===== src/rtl/pc_fetch_stage_pkg.sv =====
// Shared definitions for the instruction-fetch stage: reset/bubble constants,
// FSM state encoding and the IF/ID payload layout.
package pc_fetch_stage_pkg;

    localparam logic [31:0] RESET_PC_DEFAULT  = 32'h0000_0000;
    localparam logic [31:0] NOP_INSTR_DEFAULT = 32'h0000_0013;

    typedef enum logic [1:0] {
        ST_BOOT   = 2'd0,
        ST_FETCH  = 2'd1,
        ST_HALTED = 2'd2
    } fetch_state_e;

    // 97-bit IF/ID payload: pc, pc+4, instruction, valid
    typedef struct packed {
        logic [31:0] pc;
        logic [31:0] pc4;
        logic [31:0] instr;
        logic        valid;
    } if_id_t;

    function automatic if_id_t make_bubble(input logic [31:0] nop_instr);
        if_id_t b;
        b.pc    = 32'h0;
        b.pc4   = 32'h0;
        b.instr = nop_instr;
        b.valid = 1'b0;
        return b;
    endfunction

endpackage


===== src/rtl/pc_fetch_stage_if_id_reg.sv =====
// IF/ID pipeline register: reset/bubble inserts a NOP, load captures a new
// fetch, otherwise the contents hold.
module if_id_reg
    import pc_fetch_stage_pkg::*;
#(
    parameter logic [31:0] NOP_INSTR = NOP_INSTR_DEFAULT
) (
    input  logic   i_clk,
    input  logic   i_rst,
    input  logic   i_load,
    input  logic   i_bubble,
    input  if_id_t i_data,
    output if_id_t o_data
);

    if_id_t r_data;

    // Bubble wins over load so a squash can never be lost to a concurrent fetch.
    always_ff @(posedge i_clk) begin
        if (i_rst || i_bubble) begin
            r_data <= make_bubble(NOP_INSTR);
        end else if (i_load) begin
            r_data <= i_data;
        end
    end

    assign o_data = r_data;

endmodule


===== src/rtl/pc_fetch_stage.sv =====
// Instruction-fetch stage: PC register, redirect/stall/flush priority, BOOT/FETCH/HALTED
// control and the IF/ID register feeding decode.
module pc_fetch_stage
    import pc_fetch_stage_pkg::*;
#(
    parameter logic [31:0] RESET_PC  = RESET_PC_DEFAULT,
    parameter logic [31:0] NOP_INSTR = NOP_INSTR_DEFAULT
) (
    input  logic        i_clk,
    input  logic        i_rst,
    input  logic        i_stall,
    input  logic        i_flush,
    input  logic        i_branch_taken,
    input  logic [31:0] i_branch_target,
    input  logic        i_halt_req,
    input  logic [31:0] i_pc_plus4,
    input  logic [31:0] i_imem_rdata,
    output logic [31:0] o_pc_out,
    output logic [31:0] o_if_id_pc,
    output logic [31:0] o_if_id_pc4,
    output logic [31:0] o_if_id_instr,
    output logic        o_if_id_valid,
    output logic        o_halted,
    output logic        o_misalign_err
);

    fetch_state_e r_state;
    logic [31:0]  r_pc;
    logic         r_halted;
    logic         r_misalign;

    logic   w_load;
    logic   w_bubble;
    if_id_t w_fetch;
    if_id_t w_if_id;

    // Redirect and halt both squash IF/ID; stall freezes it and masks flush.
    always_comb begin
        w_load   = 1'b0;
        w_bubble = 1'b0;
        case (r_state)
            ST_FETCH: begin
                if (i_branch_taken || i_halt_req) begin
                    w_bubble = 1'b1;
                end else if (!i_stall) begin
                    if (i_flush) begin
                        w_bubble = 1'b1;
                    end else begin
                        w_load = 1'b1;
                    end
                end
            end
            default: w_bubble = 1'b1;
        endcase
    end

    always_ff @(posedge i_clk) begin
        if (i_rst) begin
            r_state    <= ST_BOOT;
            r_pc       <= RESET_PC;
            r_halted   <= 1'b0;
            r_misalign <= 1'b0;
        end else begin
            r_misalign <= 1'b0;
            case (r_state)
                ST_BOOT: r_state <= ST_FETCH;
                ST_FETCH: begin
                    if (i_branch_taken) begin
                        r_pc       <= {i_branch_target[31:2], 2'b00};
                        r_misalign <= |i_branch_target[1:0];
                    end else if (i_halt_req) begin
                        r_state  <= ST_HALTED;
                        r_halted <= 1'b1;
                    end else if (!i_stall) begin
                        r_pc <= i_pc_plus4;
                    end
                end
                ST_HALTED: r_state <= ST_HALTED;
                default:   r_state <= ST_BOOT;
            endcase
        end
    end

    assign w_fetch.pc    = r_pc;
    assign w_fetch.pc4   = i_pc_plus4;
    assign w_fetch.instr = i_imem_rdata;
    assign w_fetch.valid = 1'b1;

    if_id_reg #(
        .NOP_INSTR(NOP_INSTR)
    ) u_if_id_reg (
        .i_clk   (i_clk),
        .i_rst   (i_rst),
        .i_load  (w_load),
        .i_bubble(w_bubble),
        .i_data  (w_fetch),
        .o_data  (w_if_id)
    );

    assign o_pc_out       = r_pc;
    assign o_if_id_pc     = w_if_id.pc;
    assign o_if_id_pc4    = w_if_id.pc4;
    assign o_if_id_instr  = w_if_id.instr;
    assign o_if_id_valid  = w_if_id.valid;
    assign o_halted       = r_halted;
    assign o_misalign_err = r_misalign;

endmodule


===== config.mk =====
export PLATFORM = asap7
export DESIGN_NAME = pc_fetch_stage
export DESIGN_NICKNAME = d
export VERILOG_FILES = /design/src/rtl/pc_fetch_stage_pkg.sv /design/src/rtl/pc_fetch_stage_if_id_reg.sv /design/src/rtl/pc_fetch_stage.sv
export SDC_FILE = /design/constraint.sdc
export NUM_CORES = 1
export LEC_CHECK = 0
export ABC_AREA = 0
export BUFFER_PORTS_ARGS = -buffer_cell BUFx2_ASAP7_75t_R
export CELL_PAD_IN_SITES_DETAIL_PLACEMENT = 2
export CELL_PAD_IN_SITES_GLOBAL_PLACEMENT = 2
export CORE_MARGIN = 1.5
export CORE_UTILIZATION = 34
export CORNER = BC
export CTS_BUF_LIST = BUFx4_ASAP7_75t_R
export DETAILED_ROUTE_END_ITERATION = 8
export PLACE_DENSITY = 0.83
export SETUP_SLACK_MARGIN = 2.0
export SLEW_MARGIN = 20
export SYNTH_ARGS = -nofsm -noshare
export SYNTH_HDL_FRONTEND = slang
export SYNTH_SLANG_ARGS = --single-unit

===== constraint.sdc =====
# times in ps, capacitances in fF
create_clock -name i_clk -period 320 [get_ports i_clk]
set_input_delay 0 -clock i_clk [delete_from_list [all_inputs] [get_ports i_clk]]
set_output_delay 0 -clock i_clk [all_outputs]
set_load 1 [all_outputs]

==> impl_results.md, run 1 <==
* Outcome: completed
* PortBufs at 232
* Sequential area share after synthesis at 0.4751
* Row count at 56
* Vias at 7,452
* Placer Congestion at 0.5453
* DIE WIDTH at 18.50 um
* Top-area cell type share of the netlist area at 0.4751
* Critical path class: reg2reg
* Final hold violation count at 0
* Worst slack, placed at 77.99 ps
* Max Slew Vio Count at 0
* Placed instance area at 99.00 um^2
* Power, Total at 1.298 mW
* Clk root buf: BUFx4
* Gates resized, CTS repair at 0
* Crit path capture type: register
* CTS tree: built
* Post-Syn Area per Cell at 0.1330 um^2
* Share of the clock period used by the worst path at 0.8229
* Iter 0 DRT Violations at 94
* CTS Hold Bufs at 191
* Routed length on M4 at 300 um
* Synth cell count leaders: INVx1, DFFHQNx1, OA211x2, OR2x2, BUFx2
* Maxcap violations at 0
* M3 WL at 1592 um
* Die height at 18.50 um
* Worst EP arrival at 306 ps
* Peak supply drop at 3779 uV
* Layout cell share with drive strength beyond 1 at 0.6402
* Vias/cell at 6.380
* Leak at 74.23 nW
* Max FO, Critical Path at 65
* Warnings from Yosys at 1
* Worst-Skew Late Latency at 55 ps
* Post-route ant nets at 0
* CP startpoint kind: register
* Fill cell count at 1,693
* Nets@finish at 1,146
* Most numerous cell in the Yosys netlist: INVx1
* Layout Cell Area excl Fill at 117.5 um^2
* Flops & latches, synth at 133
* Main synth FF type: DFFHQNx1
* Sequential Area at 38.78 um^2
* Area Overhead vs Synth at 43.92%
* Post-route minimum period at 263.3 ps
* Drt total wl at 3077 um
* Syn Inst Count at 614
* Asr flop ratio synth at 0
* Post-synthesis cell type count at 23
* Clk pin slew, worst setup/hold paths at 19 ps
* Boundary Pins at 233
* Crit-path max cell delay at 82 ps
* Post-synth top area cell: DFFHQNx1
* Multi-input gate area at 33.05 um^2
* CTS sink cnt at 133
* Pre-antenna DRT Iters at 2
* Fmax at 3798 MHz
* Htree depth at 4
* GRT Util Overall at 0.1039
* Power Density at 11,050 nW/um^2
* Largest net degree at the start of global routing at 66
* Gr ovfl total at 0
* Final design utilization at 0.5031
* Die area at 342.1 um^2
* Antenna Cells at 0
* Final setup viols at 0
* Starting Density at 0.3496
* DP HPWL at 1839 um
* DRC Markers at 0
* Worst Path Required at 363 ps
* Worst path buffer plus inverter count at 2
* Synth top area cells: DFFHQNx1, OA211x2, AOI221x1
* Syn Nets at 716
* Max_slew headroom at 0.4120
* WL M2 at 1057 um
* Clock skew at 2.815 ps
* Final worst setup slack at 56.67 ps
* First-pass GRT wire length at 4468 um
* Worst-path cell chain: INVx1 -> OR3x2 -> BUFx3 -> AOI221x1
* Synth Cell Area at 81.63 um^2
* Setup TNS at 0 ps
* CP delay by family, top: simple AND/OR/NAND/NOR gates
* CTS buffer count at 17
* Post-CTS Setup Bufs at 0
* CTS Buffer Depth at 2
* Worst-margin pin slew at 188.2 ps
* Crit-path slowest cell: OR3x2
* Worst hold path type: in2reg
* DR WL/cell at 2.634 um
* Core Area at 233.5 um^2
* Vias in the first global route at 7,677
* RSZ-0062 raised after global routing: no
## logic make-up (layout without fill, tap and decap cells)
family	count (synthesis)	after routing	synth area share
buf+inv	183	625	0.1202
compound gates	165	165	0.2609
flops	133	133	0.4751
simple gates	133	133	0.1438
## tightest hold or removal path, delay by kind of cell
family                 cells  cell delay, ps
AO/OA/AOI/OAI              2              34
buffers and inverters      2              25
AND/OR/NAND/NOR            1              13
## flip-flops by register name, summed over array words and instances (netlist names)
signal / cells
r_state: 2
o_halted: 1
o_misalign_err: 1
o_pc_out: 32
u_if_id_reg.o_data: 97
## worst paths after layout
check	slack [ps]	start	endpoint	cells after the start
min	5	i_branch_target[2]	o_pc_out[2]	5
min reg2reg	39	u_if_id_reg.o_data[91]	u_if_id_reg.o_data[91]	1
max reg2reg	57	r_state[1]	u_if_id_reg.o_data[85]	4
max	57	r_state[1]	u_if_id_reg.o_data[85]	4
## through the flow
step | cells | hold WS, ps
floorplan | 614 | -5.266
global placement | 922 | 11.73
detailed placement | 922 | 12.52
CTS | 1144 | -18.58
global route | 1168 | 2.433
finish | 1168 | 5.456
## area by class of cell
cell class	count	area share
sequential	133	0.3301
clock inverter	14	0.009183
multi-input combinational	298	0.2813
timing repair buffer	457	0.2858
tap	112	0.02780
inverter	137	0.05101
clock buffer	17	0.01477
## routing by layer
layer  up-vias  track usage  part of all wire
M7           -            0                 0
M6           0            0                 0
M5           0      0.02845             0.041
M4         135      0.05117             0.097
M3         461       0.2304              0.52
M2        3981       0.1924              0.34
M1        2875            -                 -
## where the power goes
group	internal, mW	total [mW]	switching [mW]
combinational	0.132	0.227	0.0948
sequential	0.649	0.668	0.0183
clock	0.149	0.404	0.255
total	0.930	1.30	0.368
## layout by cell type, fill, tap and decap left out
master    netlist  final
BUFx2          38    447
AND4x1          1      1
AO211x2         1      1
OA211x2        91     91
OR4x1           2      2
NAND2x1        30     30
INVx2           0      4
AND5x1          1      1
INVx1         137    137
OR3x2           0      1
AOI21x1         2      2
BUFx3           2      8
OR3x1           2      1
BUFx4           0     17
DFFHQNx1      133    133
NOR2x1          3      3
AND2x2         30     30
AO32x1          2      2
AO221x1         3      3
AND3x1          1      1
BUFx6f          6      2
OA21x2          3      3
INVx5           0      1
INVx3           0      3
OR5x1           1      1
AO21x1         31     31
OR2x2          62     62
AOI221x1       32     32
INVx4           0      6
Power figures use the tool's default switching activity.
==> run 2: changes to the inputs <==
ABC_AREA = 1   (was 0)
CORE_UTILIZATION = 31   (was 34)
PLACE_DENSITY = 0.75   (was 0.83)
clock period = 230 ps   (was 320 ps; I/O delays follow)
==> run 2 against run 1 <==
- the flow now finishes with violations (negative setup slack)
- highest routed layer unchanged
- clock skew up 0.78 ps
- hold slack better by 1.1 ps
- utilization down 4.6 points
- fmax up 2.3%
- cell count up 46%
- largest power group unchanged
- sequential share of layout area down 10 points
- critical path type unchanged
- synthesized cell count up 53%
==> impl_results.md, run 2 <==
* Outcome: finished, violations left
* Failing checks: negative setup slack
* Crit path capture type: register
* Worst Path Required at 283 ps
* Worst-Skew Late Latency at 56 ps
* Most numerous cell in the Yosys netlist: INVx1
* Asr flop ratio synth at 0
* Area Overhead vs Synth at 45.46%
* PortBufs at 232
* Worst EP arrival at 310 ps
* Max_slew headroom at 0.3337
* Power Density at 12,190 nW/um^2
* Max FO, Critical Path at 46
* DP HPWL at 2353 um
* Post-Syn Area per Cell at 0.1242 um^2
* Flops & latches, synth at 133
* Max Slew Vio Count at 0
* CP startpoint kind: register
* Vias in the first global route at 10,010
* Synth top area cells: DFFHQNx1, NAND3x1, OAI21x1
* Final worst setup slack at -27.47 ps
* DR WL/cell at 2.452 um
* WHS at 6.544 ps
* Clk pin slew, worst setup/hold paths at 18 ps
* Layout Cell Area excl Fill at 169.3 um^2
* Drt total wl at 4180 um
* Warnings from Yosys at 1
* Pre-antenna DRT Iters at 3
* Inst Count DP at 1,268
* Row count at 71
* Leak at 101.6 nW
* Clock skew at 3.595 ps
* Placer Congestion at 0.5443
* Layout cell share with drive strength beyond 1 at 0.4766
* Maxcap violations at 0
* CTS buffer count at 17
* CTS sink cnt at 133
* CTS tree: built
* Placed instance area at 136.2 um^2
* Worst Hold End: u_if_id_reg.o_data[2]
* Boundary Pins at 233
* Fmax at 3884 MHz
* Starting Density at 0.3141
* Post-synthesis cell type count at 17
* Synth Cell Area at 116.4 um^2
* Post-synth top area cell: DFFHQNx1
* Worst Reg-to-Reg Cells at 7
* Crit-path max cell delay at 48 ps
* Vias at 10,340
* Die height at 22.38 um
* Final setup viols at 27
* Nets@finish at 1,653
* Clk root buf: BUFx4
* Critical path class: reg2reg
* Most frequent cells in the layout: BUFx2, INVx1, NOR2x1
* Min-delay src: i_imem_rdata[1]
* Antenna Cells at 0
* Worst slack, placed at 41.99 ps
* Vias/cell at 6.067
* Hold depth at 7
* Finished Layout Cells at 1,705
* Synth cell count leaders: INVx1, NOR2x1, DFFHQNx1, OAI21x1, NAND3x1
* Iter 0 DRT Violations at 111
* Reg2reg start: r_state[0]
* Top-area cell type share of the netlist area at 0.3331
* Sequential area share after synthesis at 0.3331
* CTS Buffer Depth at 2
* R2r setup slk at -27 ps
* DIE WIDTH at 22.38 um
* Worst hold path type: in2reg
* Main synth FF type: DFFHQNx1
* Peak supply drop at 3413 uV
* Commonest non-fill, non-tap cell in the layout: BUFx2
* Share of the clock period used by the worst path at 1.119
* Max reg flops at 97
* Crit-path slowest cell: DFFHQNx1
* Die area at 500.8 um^2
* Worst path buffer plus inverter count at 3
* Worst-margin pin slew at 213.2 ps
* GRT Util Overall at 0.09097
* Power, Total at 2.064 mW
* Core Area at 370.6 um^2
* Worst-path cell chain: INVx1 -> NAND2x2 -> NOR2x2 -> BUFx24 -> NAND3x1 -> NOR2x1 -> BUFx2
* DRC Markers at 0
* Syn Inst Count at 937
* Reg2reg end: u_if_id_reg.o_data[52]
* First-pass GRT wire length at 5698 um
* Post-route minimum period at 257.5 ps
* CP delay by family, top: simple AND/OR/NAND/NOR gates
* Gr ovfl total at 0
* Final hold violation count at 0
* Syn Nets at 1,039
* Fill cell count at 2,570
* Htree depth at 4
* Largest net degree at the start of global routing at 62
* Post-route ant nets at 0
run 2: changes by cell type after synthesis, moves of 61 or more:
cell	change
NOR2x1	+159
OAI21x1	+125
NAND3x1	+95
OA211x2	-89
NOR3x1	+64
OR2x2	-61
run 2: metal layers:
metal	global-route usage	part of all wire	wire length, um	vias up
M6	0	0	0	0
M7	0	0	0	-
M2	0.1786	0.36	1503	5638
M3	0.1978	0.53	2231	443
M4	0.03263	0.062	260	164
M1	-	-	-	4099
M5	0.03102	0.044	183	0
run 2: cells by family (layout without fill, tap and decap cells):
family	count (synthesis)	in the layout	synth area share
flops	133	133	0.3331
compound gates	133	133	0.1338
simple gates	430	430	0.4242
buf+inv	241	867	0.1090
run 2: cell type report:
| class | count | area (um^2) | share of cell area |
|---|---|---|---|
| clock inverters | 7 | 0.4374 | 0.002583 |
| multi-input cells | 563 | 65.79 | 0.3885 |
| flip-flops and latches | 133 | 38.78 | 0.2290 |
| well taps | 142 | 4.141 | 0.02445 |
| repair buffers | 665 | 50.21 | 0.2965 |
| inverters | 171 | 7.538 | 0.04451 |
| clock buffers | 24 | 2.449 | 0.01446 |
run 2: worst reg2reg max path, stage delays in order, from the launching register on:
cell      delay [ps]
DFFHQNx1          48
INVx1             15
NAND2x2           20
NOR2x2            19
BUFx24            26
NAND3x1          101
NOR2x1            11
BUFx2             15
run 2: stage by stage:
| stage | util | setup TNS, ps |
|---|---|---|
| 3_5_place_dp | 0.3675 | 0 |
| 3_3_place_gp | 0.3675 | 0 |
| 2_1_floorplan | - | 0 |
| 5_1_grt | 0.4570 | -777.5 |
| 4_1_cts | 0.4271 | 0 |
| 6_report | 0.4570 | -421.4 |
run 2: power breakdown:
part	internal, mW	switching [mW]
sequential	0.901	0.0240
clock	0.257	0.329
combinational	0.250	0.303
run 2: how the worst max path moves through the flow:
| stage | start | end | slack, ps | cells past startpoint |
|---|---|---|---|---|
| after floorplan | r_state[0] | u_if_id_reg.o_data[10] | 48 | 7 |
| after detailed placement | r_state[1] | o_pc_out[21] | 42 | 6 |
| after CTS | r_state[0] | u_if_id_reg.o_data[53] | 27 | 7 |
| after global placement | i_branch_taken | u_if_id_reg.o_data[54] | 46 | 7 |
| after global routing | r_state[0] | u_if_id_reg.o_data[52] | -40 | 7 |
| final | r_state[0] | u_if_id_reg.o_data[52] | -27 | 7 |
run 2: timing repair:
action,4_1_cts,5_1_grt
endpoints found under the setup margin,0,34
setup buffers,0,0
gates resized for setup,0,5
endpoints found under the hold margin,101,42
hold buffers,263,143
==> run 3: changes to the inputs <==
--- a/config.mk
+++ b/config.mk
@@ -6,10 +6,10 @@
 export NUM_CORES = 1
 export LEC_CHECK = 0
-export ABC_AREA = 1
+export ABC_AREA = 0
 export BUFFER_PORTS_ARGS = -buffer_cell BUFx2_ASAP7_75t_R
 export CELL_PAD_IN_SITES_DETAIL_PLACEMENT = 2
 export CELL_PAD_IN_SITES_GLOBAL_PLACEMENT = 2
 export CORE_MARGIN = 1.5
-export CORE_UTILIZATION = 31
+export CORE_UTILIZATION = 29
 export CORNER = BC
 export CTS_BUF_LIST = BUFx4_ASAP7_75t_R
@@ -17,4 +17,5 @@
 export PLACE_DENSITY = 0.75
 export SETUP_SLACK_MARGIN = 2.0
+export SKIP_LAST_GASP = 1
 export SLEW_MARGIN = 20
 export SYNTH_ARGS = -nofsm -noshare
==> constraint.sdc (replaced) <==
# times in ps, capacitances in fF
create_clock -name i_clk -period 230 [get_ports i_clk]
set_input_delay 11.5 -clock i_clk [delete_from_list [all_inputs] [get_ports i_clk]]
set_output_delay 11.5 -clock i_clk [all_outputs]
set_load 1 [all_outputs]
==> run 3 against run 2 <==
- the run now ends clean
- combinational power shrank 51%
- clock skew shrank 0.10 ps
- sequential cell count is the same
- count of clock-buffer cells in the layout shrank 7
- first-iteration DRC count grew 18%
- non-clock buffer count shrank 291
- routed wire length shrank 39%
==> impl_results.md, run 3 (synthesis gave the netlist of run 1 again) <==
* DP HPWL at 1860 um
* Boundary Pins at 233
* CTS buffer count at 17
* Post-CTS Setup Bufs at 0
* Post-route minimum period at 203.6 ps
* Flop pwr share at 0.518
* Commonest non-fill, non-tap cell in the layout: BUFx2
* Htree depth at 4
* Clk pin slew, worst setup/hold paths at 20 ps
* Clk root buf: BUFx4
* Outcome: completed
* Nets@finish at 1,063
* Fmax at 4912 MHz
* Vias at 6,775
* R2r setup slk at 26 ps
* Max Slew Vio Count at 0
* Starting Density at 0.2961
* Worst slack, placed at 37.33 ps
* WHS at 4.006 ps
* Cell-internal power at 1.274 mW
* Reg2reg start: r_state[1]
* Share of the clock period used by the worst path at 0.8852
* Drt total wl at 2568 um
* Peak supply drop at 3305 uV
* Largest net degree at the start of global routing at 46
* Gates resized, CTS repair at 0
* Maxcap violations at 0
* Power, Total at 1.790 mW
* Vias in the first global route at 6,997
* Worst-margin pin slew at 100.3 ps
* Vias/cell at 6.182
* Worst hold path type: in2reg
* CTS sink cnt at 133
* Max_slew headroom at 0.6866
* Antenna Cells at 0
* Layout cell share with drive strength beyond 1 at 0.6099
* Most frequent cells in the layout: BUFx2, INVx1, DFFHQNx1
* Max FO, Critical Path at 45
* Worst-Skew Late Latency at 55 ps
* Core Area at 275.7 um^2
* Die area at 391.1 um^2
* Iter 0 DRT Violations at 131
* Setup crit start: r_state[1]
* Clock power share at 0.331
* CTS tree: built
* Fill cell count at 1,784
* First-pass GRT wire length at 3895 um
* Final hold violation count at 0
* Power Density at 15,940 nW/um^2
* Combinational power share at 0.151
* DRC Markers at 0
* Gr ovfl total at 0
* Pre-antenna DRT Iters at 4
* Final worst setup slack at 26.41 ps
* Min-delay src: i_imem_rdata[16]
* Finished Layout Cells at 1,096
* Final setup viols at 0
* Leak at 71.01 nW
* DIE WIDTH at 19.78 um
* Max reg flops at 97
* Setup TNS at 0 ps
* NetSw at 0.5154 mW
* CP startpoint kind: register
* Worst Path Required at 285 ps
* Switching Fraction at 0.2880
* CTS Buffer Depth at 2
* Area Overhead vs Synth at 37.60%
* Inst Count DP at 940
* Placer Congestion at 0.5497
* Clock skew at 3.491 ps
* GRT Util Overall at 0.07976
* Critical path class: reg2reg
* Crit path capture type: register
* Post-route ant nets at 0
* DR WL/cell at 2.343 um
* Row count at 61
* PortBufs at 232
* Worst EP arrival at 258 ps
* Die height at 19.78 um
* RSZ-0062 raised after global routing: no
-- run 3: worst max-delay path: stages (launching register included) --
cell and delay (ps):
DFFHQNx1 49, INVx1 17, OR3x2 32, BUFx6f 20, OR2x2 31, OA211x2 27
-- run 3: final cells by class --
cell class | count | area (um^2) | share of cell area
Sequential cell | 133 | 38.78 | 0.3453
Clock inverter | 15 | 1.502 | 0.01337
Multi-Input combinational cell | 298 | 33.05 | 0.2943
Clock buffer | 17 | 1.735 | 0.01545
Tap cell | 122 | 3.558 | 0.03167
Timing Repair Buffer | 374 | 27.70 | 0.2466
Inverter | 137 | 5.992 | 0.05335
-- run 3: path summary, 6_finish.rpt --
check                            to  depth (start not counted)
min reg2reg  u_if_id_reg.o_data[75]                          1
max reg2reg  u_if_id_reg.o_data[22]                          5
max          u_if_id_reg.o_data[22]                          5
min          u_if_id_reg.o_data[17]                          4
-- run 3: power groups by stage --
stage	logic (mW)	registers, mW	clock network (mW)
final	0.271	0.927	0.592
after global routing	0.287	0.928	0.632
after CTS	0.272	0.927	0.605
after detailed placement	0.221	0.961	0
after global placement	0.220	0.961	0
after floorplan	0.138	0.957	0
-- run 3: stage by stage --
| step | util | area, um^2 |
|---|---|---|
| 2_1_floorplan | - | 81.63 |
| 3_3_place_gp | 0.3629 | 100.0 |
| 3_5_place_dp | 0.3629 | 100.0 |
| 4_1_cts | 0.4071 | 112.3 |
| 5_1_grt | 0.4074 | 112.3 |
| 6_report | 0.4074 | 112.3 |
-- run 3: what timing repair did --
action                                  in CTS  in global routing
hold buffers                               123                  1
hold endpoints to repair                   100                  1
endpoints found under the setup margin       0                  0
-- run 3: per-layer routing --
metal | wire length [um] | vias up | GRT usage
M7 | 0 | - | 0
M2 | 966 | 3544 | 0.1607
M3 | 1120 | 381 | 0.1513
M1 | - | 2710 | -
M4 | 330 | 140 | 0.05259
M5 | 150 | 0 | 0.02887
M6 | 0 | 0 | 0
